File: src/rtl/mult_issue_pkg.sv
// Shared types and constants for the multiplier issue block.
// State encoding, default parameters and busy-counter width live here.
package mult_issue_pkg;

   typedef enum logic [1:0] {
      IDLE,
      START,
      BUSY,
      DONE
   } state_t;

   localparam int unsigned RD_W_DEFAULT           = 5;
   localparam int unsigned TIMEOUT_CYCLES_DEFAULT = 24;
   localparam int unsigned CNT_W                  = 5;
   // Multiplier ready is still asserted from the previous op for this many BUSY cycles.
   localparam int unsigned RDY_MIN_COUNT          = 2;

endpackage

File: src/rtl/mult_cyc_counter.sv
// Saturating BUSY-cycle counter with synchronous clear and count enable.
module mult_cyc_counter
   import mult_issue_pkg::*;
(
   input  logic             clock,
   input  logic             reset,
   input  logic             clear,
   input  logic             enable,
   output logic [CNT_W-1:0] count
);

   always_ff @(posedge clock) begin
      if (reset || clear) begin
         count <= '0;
      end else if (enable && (count != '1)) begin
         count <= count + 1'b1;
      end
   end

endmodule

File: src/rtl/mult_issue.sv
// Issue/writeback sequencer for a multi-cycle multiplier.
// Optional BUSY watchdog enabled by defining MULT_ISSUE_TIMEOUT_EN.
module mult_issue
   import mult_issue_pkg::*;
#(
   parameter int unsigned RD_W           = RD_W_DEFAULT,
   parameter int unsigned TIMEOUT_CYCLES = TIMEOUT_CYCLES_DEFAULT
) (
   input  logic            clock,
   input  logic            reset,
   input  logic            in_valid,
   output logic            in_ready,
   input  logic [31:0]     in_a,
   input  logic [31:0]     in_b,
   input  logic [RD_W-1:0] in_rd,
   output logic            stall,
   output logic [31:0]     mult_a,
   output logic [31:0]     mult_b,
   output logic            mult_ctr_rst,
   input  logic [31:0]     mult_result,
   input  logic            mult_exception,
   input  logic            mult_rdy,
   output logic            out_valid,
   input  logic            out_ready,
   output logic [31:0]     out_result,
   output logic            out_exception,
   output logic [RD_W-1:0] out_rd,
   output logic            out_timeout
);

   state_t           state_q, state_d;
   logic [CNT_W-1:0] busy_cnt;
   logic [31:0]      a_q, b_q;
   logic [RD_W-1:0]  rd_q;
   logic [31:0]      result_q;
   logic             exc_q;
   logic [RD_W-1:0]  out_rd_q;
   logic             accept;
   logic             rdy_ok;
   logic             tmo_hit;
   logic             cnt_clear;
   logic             cnt_enable;

   assign in_ready     = (state_q == IDLE) || ((state_q == DONE) && out_ready);
   assign accept       = in_valid && in_ready;
   assign stall        = in_valid && !in_ready;
   assign out_valid    = (state_q == DONE);
   assign mult_ctr_rst = reset || (state_q == START);
   assign mult_a       = a_q;
   assign mult_b       = b_q;
   assign out_result   = result_q;
   assign out_exception = exc_q;
   assign out_rd       = out_rd_q;

   assign cnt_clear  = (state_q == START);
   assign cnt_enable = (state_q == BUSY);
   assign rdy_ok     = mult_rdy && (busy_cnt >= CNT_W'(RDY_MIN_COUNT));

   mult_cyc_counter u_cyc_counter (
      .clock  (clock),
      .reset  (reset),
      .clear  (cnt_clear),
      .enable (cnt_enable),
      .count  (busy_cnt)
   );

`ifdef MULT_ISSUE_TIMEOUT_EN
   logic timeout_q;
   assign tmo_hit     = (busy_cnt == CNT_W'(TIMEOUT_CYCLES - 1));
   assign out_timeout = timeout_q;
`else
   logic unused_timeout_cfg;
   assign unused_timeout_cfg = ^TIMEOUT_CYCLES;
   assign tmo_hit     = 1'b0;
   assign out_timeout = 1'b0;
`endif

   always_comb begin
      state_d = state_q;
      unique case (state_q)
         IDLE:    if (in_valid) state_d = START;
         START:   state_d = BUSY;
         BUSY:    if (rdy_ok || tmo_hit) state_d = DONE;
         DONE:    if (out_ready) state_d = in_valid ? START : IDLE;
         default: state_d = IDLE;
      endcase
   end

   always_ff @(posedge clock) begin
      if (reset) begin
         state_q  <= IDLE;
         a_q      <= '0;
         b_q      <= '0;
         rd_q     <= '0;
         result_q <= '0;
         exc_q    <= 1'b0;
         out_rd_q <= '0;
`ifdef MULT_ISSUE_TIMEOUT_EN
         timeout_q <= 1'b0;
`endif
      end else begin
         state_q <= state_d;
         if (accept) begin
            a_q  <= in_a;
            b_q  <= in_b;
            rd_q <= in_rd;
         end
         // A real ready always wins over a watchdog expiry in the same cycle.
         if (state_q == BUSY) begin
            if (rdy_ok) begin
               result_q <= mult_result;
               exc_q    <= mult_exception;
               out_rd_q <= rd_q;
`ifdef MULT_ISSUE_TIMEOUT_EN
               timeout_q <= 1'b0;
            end else if (tmo_hit) begin
               result_q  <= '0;
               exc_q     <= 1'b1;
               out_rd_q  <= rd_q;
               timeout_q <= 1'b1;
`endif
            end
         end
      end
   end

endmodule

File: config.mk
export PLATFORM = asap7
export DESIGN_NAME = mult_issue
export DESIGN_NICKNAME = d
export VERILOG_FILES = /design/src/rtl/mult_issue_pkg.sv /design/src/rtl/mult_cyc_counter.sv /design/src/rtl/mult_issue.sv
export SDC_FILE = /design/constraint.sdc
export NUM_CORES = 1
export LEC_CHECK = 0
export ABC_AREA = 1
export BUFFER_PORTS_ARGS = -buffer_cell BUFx2_ASAP7_75t_R
export CAP_MARGIN = 20
export CORE_UTILIZATION = 56
export CORNER = TC
export DETAILED_ROUTE_END_ITERATION = 10
export GPL_ROUTABILITY_DRIVEN = 0
export HOLD_SLACK_MARGIN = 3.0
export PLACE_DENSITY = 0.85
export SETUP_SLACK_MARGIN = 30.0
export SYNTH_ARGS = -nofsm -noshare
export SYNTH_HDL_FRONTEND = slang
export SYNTH_SLANG_ARGS = --single-unit
File: constraint.sdc
# times in ps, capacitances in fF
create_clock -name clock -period 375 [get_ports clock]
set_clock_uncertainty 10 [all_clocks]
set_input_delay 56.25 -clock clock [delete_from_list [all_inputs] [get_ports clock]]
set_output_delay 56.25 -clock clock [all_outputs]
set_load 5 [all_outputs]
# ---- Word level (Yosys, flattened, before mapping)
# Index checks and enable logic that the tools add are counted.
dict set report word_totals {
  regBits 114
  latchBits 0
  ramBits 0
  rom_bits 0
  input_bits 107
  output_inout_bits 107
  wordCells 33
  memories 0
}
dict set report op_classes {
  add_sub_neg 1
  multipliers 0
  n_div 0
  n_lt_le_gt_ge 1
  n_eq_ne 7
  n_shift 0
  n_mux 5
  n_bitwise 0
  n_reduce_logical 11
}
# cell count
set op_table {}
lappend op_table {{$pmux 2 s4} 1}
lappend op_table {{$mux 2} 3}
lappend op_table {{$add 5x1->5 const B} 1}
lappend op_table {{$ge 5x2->1 const B} 1}
lappend op_table {{$logic_and 1x1->1} 5}
lappend op_table {{$ne 5x5->1 const B} 1}
lappend op_table {{$eq 2x2->1 const B} 2}
lappend op_table {{$ne 2x2->1 const B} 2}
lappend op_table {{$reduce_and 3->1} 1}
lappend op_table {{$eq 2x1->1 const B} 1}
lappend op_table {{$logic_not 2->1} 1}
lappend op_table {{$logic_or 1x1->1} 2}
lappend op_table {{$ne 2x1->1 const B} 1}
lappend op_table {{$reduce_and 2->1} 1}
lappend op_table {{$logic_not 1->1} 1}
lappend op_table {{$mux 1} 1}

# ---- Longest topological paths before layout
# Gate-level depths: netlist of the first run.
dict set report depth {
  ltp_word 5
  mapped_depth 8
  depth_no_buf 6
}

# ---- Hierarchy
# A second synthesis of the first run with hierarchy kept.
dict set report unflattened {
  cells_unflattened 648
  area_unflattened_um2 80.540
}
# module instances cells_each area_each_um2 seq_area_each_um2
set by_module_without_submodules {}
lappend by_module_without_submodules {mult_issue 1 610 75.670 31.784}
lappend by_module_without_submodules {mult_cyc_counter 1 38 4.870 1.458}

# ---- Least setup slack after synthesis of the first run
# Ideal clock, no wire load.
dict set report synth_path {
  path_kind {reg2out}
  startpoint {register state_q[0]}
  endpoint {output in_ready}
  arrival_ps 203.3
  path_slack_ps 105.4
  path_stages_with_launch 6
  path_buffers 2
  path_cell_list {DFFHQNx1 > BUFx3 > NOR2x2 > AOI21x1 > BUFx2 > INVx1}
}
dict set report synth_between {
  elab_chain_len 3
  word_cells_on_any_way 4
  cone_classes {eq/ne (1); reduce/logical (3)}
}
# item line
set synth_rtl {}
lappend synth_rtl {{from (decl)} mult_issue.sv:31} ;# state_t state_q, state_d;
lappend synth_rtl {{from (signal assigned)} mult_issue.sv:102} ;# state_q <= state_d;
lappend synth_rtl {{$eq 2x2->1} -}
lappend synth_rtl {{net out_valid} mult_issue.sv:23} ;# output logic out_valid,
lappend synth_rtl {{$logic_and 1x1->1} mult_issue.sv:44} ;# assign in_ready = (state_q == IDLE) || ((state_q == DONE) && out_ready);
lappend synth_rtl {{$logic_or 1x1->1} mult_issue.sv:44}
lappend synth_rtl {{to (decl)} mult_issue.sv:12} ;# output logic in_ready,
# The timed path passes the listed nets, and every way through them passes these cells.

# ---- Worst setup path in the final report of the first run
dict set report layout_path {
  startpoint {register state_q[0]}
  endpoint {output stall}
}
dict set report layout_between {
  elab_chain_len 5
  word_cells_on_any_way 6
  cone_classes {eq/ne (1); reduce/logical (5)}
}
# item line
set layout_rtl {}
lappend layout_rtl {{$eq 2x2->1} mult_issue.sv:44}
lappend layout_rtl {{$logic_and 1x1->1} mult_issue.sv:44}
lappend layout_rtl {{$logic_or 1x1->1 (*)} mult_issue.sv:44}
lappend layout_rtl {{$logic_not 1->1 (*)} mult_issue.sv:46} ;# assign stall = in_valid && !in_ready;
lappend layout_rtl {{$logic_and 1x1->1 (*)} mult_issue.sv:46}
lappend layout_rtl {{to (decl)} mult_issue.sv:16} ;# output logic stall,
# Every way passes the cells marked *; elsewhere a longest branch is shown, timed or not.

==> results of run 1 <==
path summary, 6_finish.rpt:
| check | slack, ps | endpoint |
|---|---|---|
| min | 7 | mult_a[5] |
| max reg2reg | 76 | mult_a[21] |
| max | 42 | stall |
| min reg2reg | 53 | out_result[12] |
through the flow:
step                utilization  power, uW  setup slack [ps]
global route              0.773       1010              30.6
global placement          0.681        608              86.5
CTS                       0.765        982              33.8
floorplan                     -        560               105
finish                    0.773        984              41.6
detailed placement        0.681        610              82.7
cell usage in the layout, fill, tap and decap left out, types with 2 or more instances in the layout:
| cell | synthesis | final |
|---|---|---|
| AND2x2 | 6 | 6 |
| AND3x1 | 3 | 3 |
| AO21x1 | 3 | 2 |
| AOI21x1 | 111 | 111 |
| BUFx10 | 0 | 18 |
| BUFx2 | 42 | 330 |
| BUFx3 | 4 | 10 |
| BUFx4 | 0 | 2 |
| BUFx6f | 1 | 5 |
| DFFHQNx1 | 114 | 112 |
| DFFHQNx2 | 0 | 2 |
| INVx1 | 117 | 116 |
| NAND2x1 | 111 | 111 |
| NOR2x1 | 14 | 14 |
| OAI21x1 | 109 | 109 |
layout make-up:
type | instances | area, sq um | area share
multi-input combinational | 364 | 38.8 | 0.354
sequential | 114 | 33.3 | 0.304
timing repair buffer | 340 | 25.3 | 0.231
inverter | 118 | 5.21 | 0.0475
clock buffer | 26 | 4.33 | 0.0395
tap | 88 | 2.57 | 0.0234
tie | 1 | 0.0437 | 0.000399
power by group through the flow:
stage | Clock (uW) | Sequential [uW] | Combinational, uW
after global routing | 375 | 399 | 235
after global placement | 0 | 409 | 199
after detailed placement | 0 | 409 | 201
after CTS | 363 | 400 | 220
after floorplan | 0 | 406 | 154
final | 359 | 399 | 226
layer usage:
metal  up-vias  routed length [um]  global-route usage  share of wire
M7           -                   0                   0              0
M6           0                   0                   0              0
M5           0                 100              0.0492          0.054
M4         117                 262              0.0644           0.14
M3         446                 894               0.233           0.49
M2        3349                 582               0.234           0.32
M1        2625                   -                   -              -
cell families (layout without fill, tap and decap cells):
family / Yosys count / count (layout) / synth area share
AO/OA/AOI/OAI: 225 / 225 / 0.324
AND/OR/NAND/NOR: 138 / 138 / 0.154
buffers and inverters: 165 / 484 / 0.108
other: 1 / 1 / 0.000541
flip-flops: 114 / 114 / 0.411
XOR/XNOR: 1 / 1 / 0.00199
state kept, by name, summed over array words and instances (netlist names):
name / cells
out_rd: 5
out_exception: 1
rd_q: 5
mult_a: 32
state_q: 2
u_cyc_counter.count: 5
mult_b: 32
out_result: 32
critical path, stage by stage, from the launching register on:
cell      delay, ps
DFFHQNx2         76
AND2x2           32
INVx1            17
AND3x1           29
BUFx2            29
timing repair:
item | CTS | global route
setup buffers | 0 | 4
endpoints found under the setup margin | 2 | 3
endpoints found under the hold margin | 104 | 10
gates resized for setup | 3 | 0
hold buffers | 103 | 10
==> impl_metrics.toml, run 1 <==
[synth]
ys_ff_latch = 114
syn-num-nets = 751
synth-async-reset-ratio = 0
synth_common_cells = "INVx1 (117), DFFHQNx1 (114), AOI21x1 (111), NAND2x1 (111), OAI21x1 (109)"
syn_area_per_cell_sq_um = 0.125
synth_top_flop_cell = "DFFHQNx1"
syn_area_sq_um = 80.8
post-synth-top-count-cell = "INVx1"
syn_inst = 644
synth.area.top_cells = "DFFHQNx1 (41%), AOI21x1 (16%), OAI21x1 (16%), NAND2x1 (12%), INVx1 (6.3%)"
ys_warn_count = 1
synth_top_cell_by_area = "DFFHQNx1"
ys_seq_area_frac = 0.411
netlist-cell-type-count = 21
synth_top_area_frac = 0.411

[power_and_ir_drop]
p_switching_uw = 286
p_seq_frac = 0.405
p_leak_uw = 0.0991
vdd_drop_max_v = 0.00263
power_frac_clock = 0.365
p_int_uw = 699
p_sw_frac = 0.290
power.density_nw_per_um2 = 8990
pwr-share-comb = 0.230

[timing]
finalSetupViolations = 0
post-route-min-period_ps = 333
slew_headroom = 0.228
slew_viol_final = 0
fmax_mhz = 3000
hold_viol = 0
rsz0062_at_grt = "no"
worst_pin_slew_ps = 247
min_period_over_period = 0.889
hold-worst-slack_ps = 6.72
setup_tns_ps = 0

[die]
num_io_pins = 214
die-area_sq_um = 196
die_h_um = 14.0
core-area_sq_um = 142
initial_core_util = 0.570
row_count = 44
die_x_um = 14.0

[detailed_routing]
drt-pass1-iter-count = 4
vias = 6537
routed_wl_um = 1840
drc = 0
wl_per_cell_um = 1.75
ant_nets = 0
via_per_inst = 6.22
drtIter0Drc = 141

[worst_setup_path]
start_kind = "flop"
rr_worst_depth = 6
startpoint = "state_q[0]"
cp-end-kind = "primary output"
arrival_ps = 267
worstSetupPathType = "reg2out"
rr_startpoint = "state_q[0]"
cp_data_required_time_ps = 309
crit_path_max_fanout = 7

[global_route]
grtUsageTotal = 0.118
grt_overflow = 0
grt_pass1_vias = 6489
grt_pass1_wl_um = 2990
grt_max_degree = 70

[final_layout]
instances_no_fill = 1051
nFillCells = 596
final_layout_size_suffix_gt1_frac = 0.396
antennaDiodeCount = 0
nNetsFinal = 1063
final_area_sq_um = 110
areaGrowthSynthToFinish_pct = 35.6

[status]
status = "finished clean"

[clock_tree]
clock-root-buffer = "BUFx4"
cts_tree = "done"
worstSkewPairLatency_ps = 82
path_clk_slew_ps = 13
numCtsBuffers = 17
cts.sinks = 114
h-tree-depth = 4
clock_path_buffers = 2

[placed_design]
io_buffers = 212
placed_cells = 908
placed_area_sq_um = 96.6
dpl.hpwl_um = 1250

[min_path]
hold_depth = 4
hold_start = "in_a[5]"
holdCritPathClass = "in2reg"

[job]
drv_cap = 0
Power figures use the tool's default switching activity.
==> run 2, diff against run 1 <==
--- a/config.mk
+++ b/config.mk
@@ -6,7 +6,7 @@
 export NUM_CORES = 1
 export LEC_CHECK = 0
 export ABC_AREA = 1
-export BUFFER_PORTS_ARGS = -buffer_cell BUFx2_ASAP7_75t_R
+export BUFFER_PORTS_ARGS = -buffer_cell BUFx4_ASAP7_75t_R
 export CAP_MARGIN = 20
 export CORE_UTILIZATION = 56
 export CORNER = TC
--- a/constraint.sdc
+++ b/constraint.sdc
@@ -3,4 +3,4 @@
 set_clock_uncertainty 10 [all_clocks]
 set_input_delay 56.25 -clock clock [delete_from_list [all_inputs] [get_ports clock]]
 set_output_delay 56.25 -clock clock [all_outputs]
-set_load 5 [all_outputs]
+set_load 10 [all_outputs]
==> impl_metrics.toml, run 2 (synthesized netlist as in run 1, its figures left out) <==
[global_route]
grtUsageTotal = 0.118
grt_pass1_wl_um = 2970
grt_max_degree = 70
grt_overflow = 0
grt_pass1_vias = 6442

[power_and_ir_drop]
power_frac_clock = 0.387
p_int_uw = 775
p_switching_uw = 330
p_seq_frac = 0.360
vdd_drop_max_v = 0.00361
p_sw_frac = 0.298
power.density_nw_per_um2 = 9550
pwr-share-comb = 0.252
p_leak_uw = 0.114

[clock_tree]
cts.sinks = 114
cts_tree = "done"
h-tree-depth = 4
clock_path_buffers = 2
worstSkewPairLatency_ps = 83
numCtsBuffers = 17
clock-root-buffer = "BUFx4"
path_clk_slew_ps = 14

[die]
row_count = 44
initial_core_util = 0.570
die_x_um = 14.0
core-area_sq_um = 142
die_h_um = 14.0
num_io_pins = 214
die-area_sq_um = 196

[placed_design]
io_buffers = 212
dpl.hpwl_um = 1270
placed_area_sq_um = 103

[worst_setup_path]
cp_slowest_stage_delay_ps = 72
crit_slowest_cell = "DFFHQNx2"
worstSetupPathType = "reg2out"
cp_top_family = "flip-flops"
cp-end-kind = "primary output"
cp_data_required_time_ps = 309
cp_cell_sequence = "AND2x2 > INVx1 > AND3x1 > BUFx4"
start_kind = "flop"
path_buf_inv = 2
arrival_ps = 269
crit_path_max_fanout = 5

[final_layout]
final_util = 0.816
layout_common_cells = "BUFx4 (213), INVx1 (116), DFFHQNx1 (112)"
nFillCells = 599
nNetsFinal = 1049
areaGrowthSynthToFinish_pct = 43.2
final_layout_size_suffix_gt1_frac = 0.390
final_area_sq_um = 116
antennaDiodeCount = 0
layout_commonest_cell = "BUFx4"

[timing]
hold_viol = 0
slew_viol_final = 0
hold-worst-slack_ps = 9.89
finalSetupViolations = 0
min_period_over_period = 0.895
fmax_mhz = 2980
rsz0062_at_grt = "yes"
setup_tns_ps = 0
worst_pin_slew_ps = 206
post-route-min-period_ps = 336
slew_headroom = 0.356

[detailed_routing]
drt-pass1-iter-count = 2
vias = 6504
routed_wl_um = 1850
via_per_inst = 6.24
ant_nets = 0
drc = 0
wl_per_cell_um = 1.78
drtIter0Drc = 149

[status]
status = "finished clean"

[job]
drv_cap = 0

[min_path]
holdCritPathClass = "in2reg"
-- run 2: changes by cell type in the layout (fill, tap and decap cells not counted) --
| cell | before | now |
|---|---|---|
| BUFx10 | 18 | 23 |
| BUFx2 | 330 | 108 |
| BUFx3 | 10 | 6 |
| BUFx4 | 2 | 213 |
| BUFx4f | 1 | 2 |
-- run 2: power groups by stage --
stage | registers [uW] | clock network, uW | logic [uW]
after floorplan | 406 | 0 | 189
after global placement | 409 | 0 | 255
after detailed placement | 409 | 0 | 257
after CTS | 398 | 431 | 278
after global routing | 399 | 444 | 287
final | 398 | 428 | 279
-- run 2: path summary, 6_finish.rpt --
check,from,end,slack (ps),cells past startpoint
worst max-delay path,state_q[0],stall,39,4
worst min-delay path,reset,u_cyc_counter.count[1],10,3
worst max register to register,state_q[0],mult_b[2],68,6
worst min register to register,out_exception,out_exception,53,3
-- run 2: tightest hold or removal path, cell delays in order --
cell and delay, ps:
BUFx4 23, AO21x2 25, AOI21x1 10
-- run 2: final cells by class --
| type | count | area [sq um] | share of cell area |
|---|---|---|---|
| inverters | 118 | 5.21 | 0.0450 |
| flip-flops and latches | 114 | 33.3 | 0.288 |
| multi-input cells | 364 | 38.8 | 0.335 |
| clock buffers | 31 | 5.39 | 0.0466 |
| tie cells | 1 | 0.0437 | 0.000378 |
| repair buffers | 326 | 30.4 | 0.263 |
| well taps | 88 | 2.57 | 0.0222 |
-- run 2: metal layers --
layer	GRT usage	wire length (um)	vias up
M1	-	-	2602
M2	0.223	615	3374
M6	0	0	0
M3	0.238	902	407
M7	0	0	-
M4	0.0728	244	121
M5	0.0435	89	0
-- run 2: stage by stage --
step	setup slack, ps	total power [uW]	std cells
after global routing	29.4	1130	1042
after global placement	84.9	664	906
final	39.3	1100	1042
after detailed placement	76.6	666	906
after floorplan	76.1	595	644
after CTS	38.3	1110	1042
-- run 2: timing repair --
action,in CTS,in global routing
endpoints found under the hold margin,104,0
setup buffers,2,0
gates cloned,0,0
pin swaps,0,0
resized for setup,3,0
hold buffers,103,0
setup endpoints to repair,2,2
==> run 3, diff against run 2 <==
==> constraint.sdc (replaced) <==
# times in ps, capacitances in fF
create_clock -name clock -period 430 [get_ports clock]
set_clock_uncertainty 10 [all_clocks]
set_input_delay 64.5 -clock clock [delete_from_list [all_inputs] [get_ports clock]]
set_output_delay 64.5 -clock clock [all_outputs]
set_load 10 [all_outputs]
==> impl_metrics.toml, run 3 (synthesized netlist as in run 1, its figures left out) <==
[final_layout]
register_area_sq_um = 33.2
antennaDiodeCount = 0
layout_common_cells = "BUFx4 (213), INVx1 (116), DFFHQNx1 (114)"
areaGrowthSynthToFinish_pct = 42.7
nNetsFinal = 1045
final_layout_size_suffix_gt1_frac = 0.384
layout_commonest_cell = "BUFx4"
final_util = 0.813
nFillCells = 607
multi_input_area_sq_um = 38.8

[min_path]
hold_end = "mult_b[28]"
hold_start = "reset"
holdCritPathClass = "in2reg"
hold_depth = 2

[clock_tree]
clock-root-buffer = "BUFx4"
path_clk_slew_ps = 13
numCtsBuffers = 17
cts_tree = "done"
worstSkewPairLatency_ps = 86
h-tree-depth = 4
clock_path_buffers = 2
cts.sinks = 114
cts_resized = 0

[die]
row_count = 44
die_x_um = 14.0
die-area_sq_um = 196
initial_core_util = 0.570
num_io_pins = 214
core-area_sq_um = 142
die_h_um = 14.0

[placed_design]
io_buffers = 212
dpl_worst_slack_ps = 107
dpl.hpwl_um = 1290

[timing]
finalSetupViolations = 0
hold-worst-slack_ps = 6.61
worst_pin_slew_ps = 212
post-route-min-period_ps = 388
setup_tns_ps = 0
hold_viol = 0
fmax_mhz = 2580
rsz0062_at_grt = "no"
min_period_over_period = 0.902
timing.final.ws_setup_ps = 42.2
slew_headroom = 0.337
slew_viol_final = 0

[global_route]
grt_max_degree = 70
grt_overflow = 0
grt_pass1_vias = 6201
grtUsageTotal = 0.116
grt_pass1_wl_um = 2910

[status]
status = "finished clean"

[worst_setup_path]
cp_data_required_time_ps = 356
arrival_ps = 313
rr_worst_depth = 6
crit_path_max_fanout = 7
r2r-end = "mult_b[29]"
worstSetupPathType = "reg2out"
rr_startpoint = "state_q[0]"
start_kind = "flop"
rrSetupSlack_ps = 85
cp-end-kind = "primary output"

[detailed_routing]
ant_nets = 0
wl_per_cell_um = 1.80
routed_wl_um = 1870
drc = 0
drt-pass1-iter-count = 4
via_per_inst = 6.17
vias = 6405
drtIter0Drc = 102

[power_and_ir_drop]
vdd_drop_max_v = 0.00288
p_leak_uw = 0.113
power.density_nw_per_um2 = 8300

[job]
drv_cap = 0
## run 3: stage by stage
| stage | power, uW | instances | cell area [sq um] |
|---|---|---|---|
| 2_1_floorplan | 519 | 644 | 80.8 |
| 6_report | 957 | 1038 | 115 |
| 3_3_place_gp | 580 | 907 | 103 |
| 3_5_place_dp | 582 | 907 | 103 |
| 4_1_cts | 951 | 991 | 112 |
| 5_1_grt | 979 | 1038 | 115 |
## run 3: worst max-delay path, cell delays in order, from the launching register on
cell      delay (ps)
DFFHQNx1          85
INVx1             39
AO21x1            51
BUFx4             50
## run 3: worst max-delay path by stage
stage	from	end
after floorplan	state_q[0]	in_ready
after global placement	state_q[0]	mult_b[11]
after detailed placement	state_q[0]	mult_b[12]
after CTS	state_q[0]	mult_ctr_rst
after global routing	state_q[0]	mult_ctr_rst
final	state_q[0]	mult_ctr_rst
## run 3: cell type report
cell class                 instances  area share
inverter                         118      0.0451
multi-input combinational        364       0.336
clock buffer                      31      0.0460
tie                                1    0.000379
sequential                       114       0.288
tap                               88      0.0223
timing repair buffer             322       0.262
## run 3: timing repair
item,4_1_cts,5_1_grt
hold buffers,53,47
setup buffers,0,0
hold endpoints to repair,53,47
## run 3: power breakdown
group | switching (uW) | total, uW | leakage (uW) | internal (uW)
sequential | 7.27 | 348 | 0.0253 | 341
combinational | 157 | 242 | 0.0804 | 84.5
clock | 124 | 367 | 0.00759 | 243
total | 289 | 957 | 0.113 | 668
## run 3: routing by layer
layer,share of wire,wire (um),GRT usage
M2,0.34,642,0.232
M7,0,0,0
M3,0.48,895,0.219
M5,0.050,94,0.0478
M4,0.13,240,0.0718
M6,0,0,0
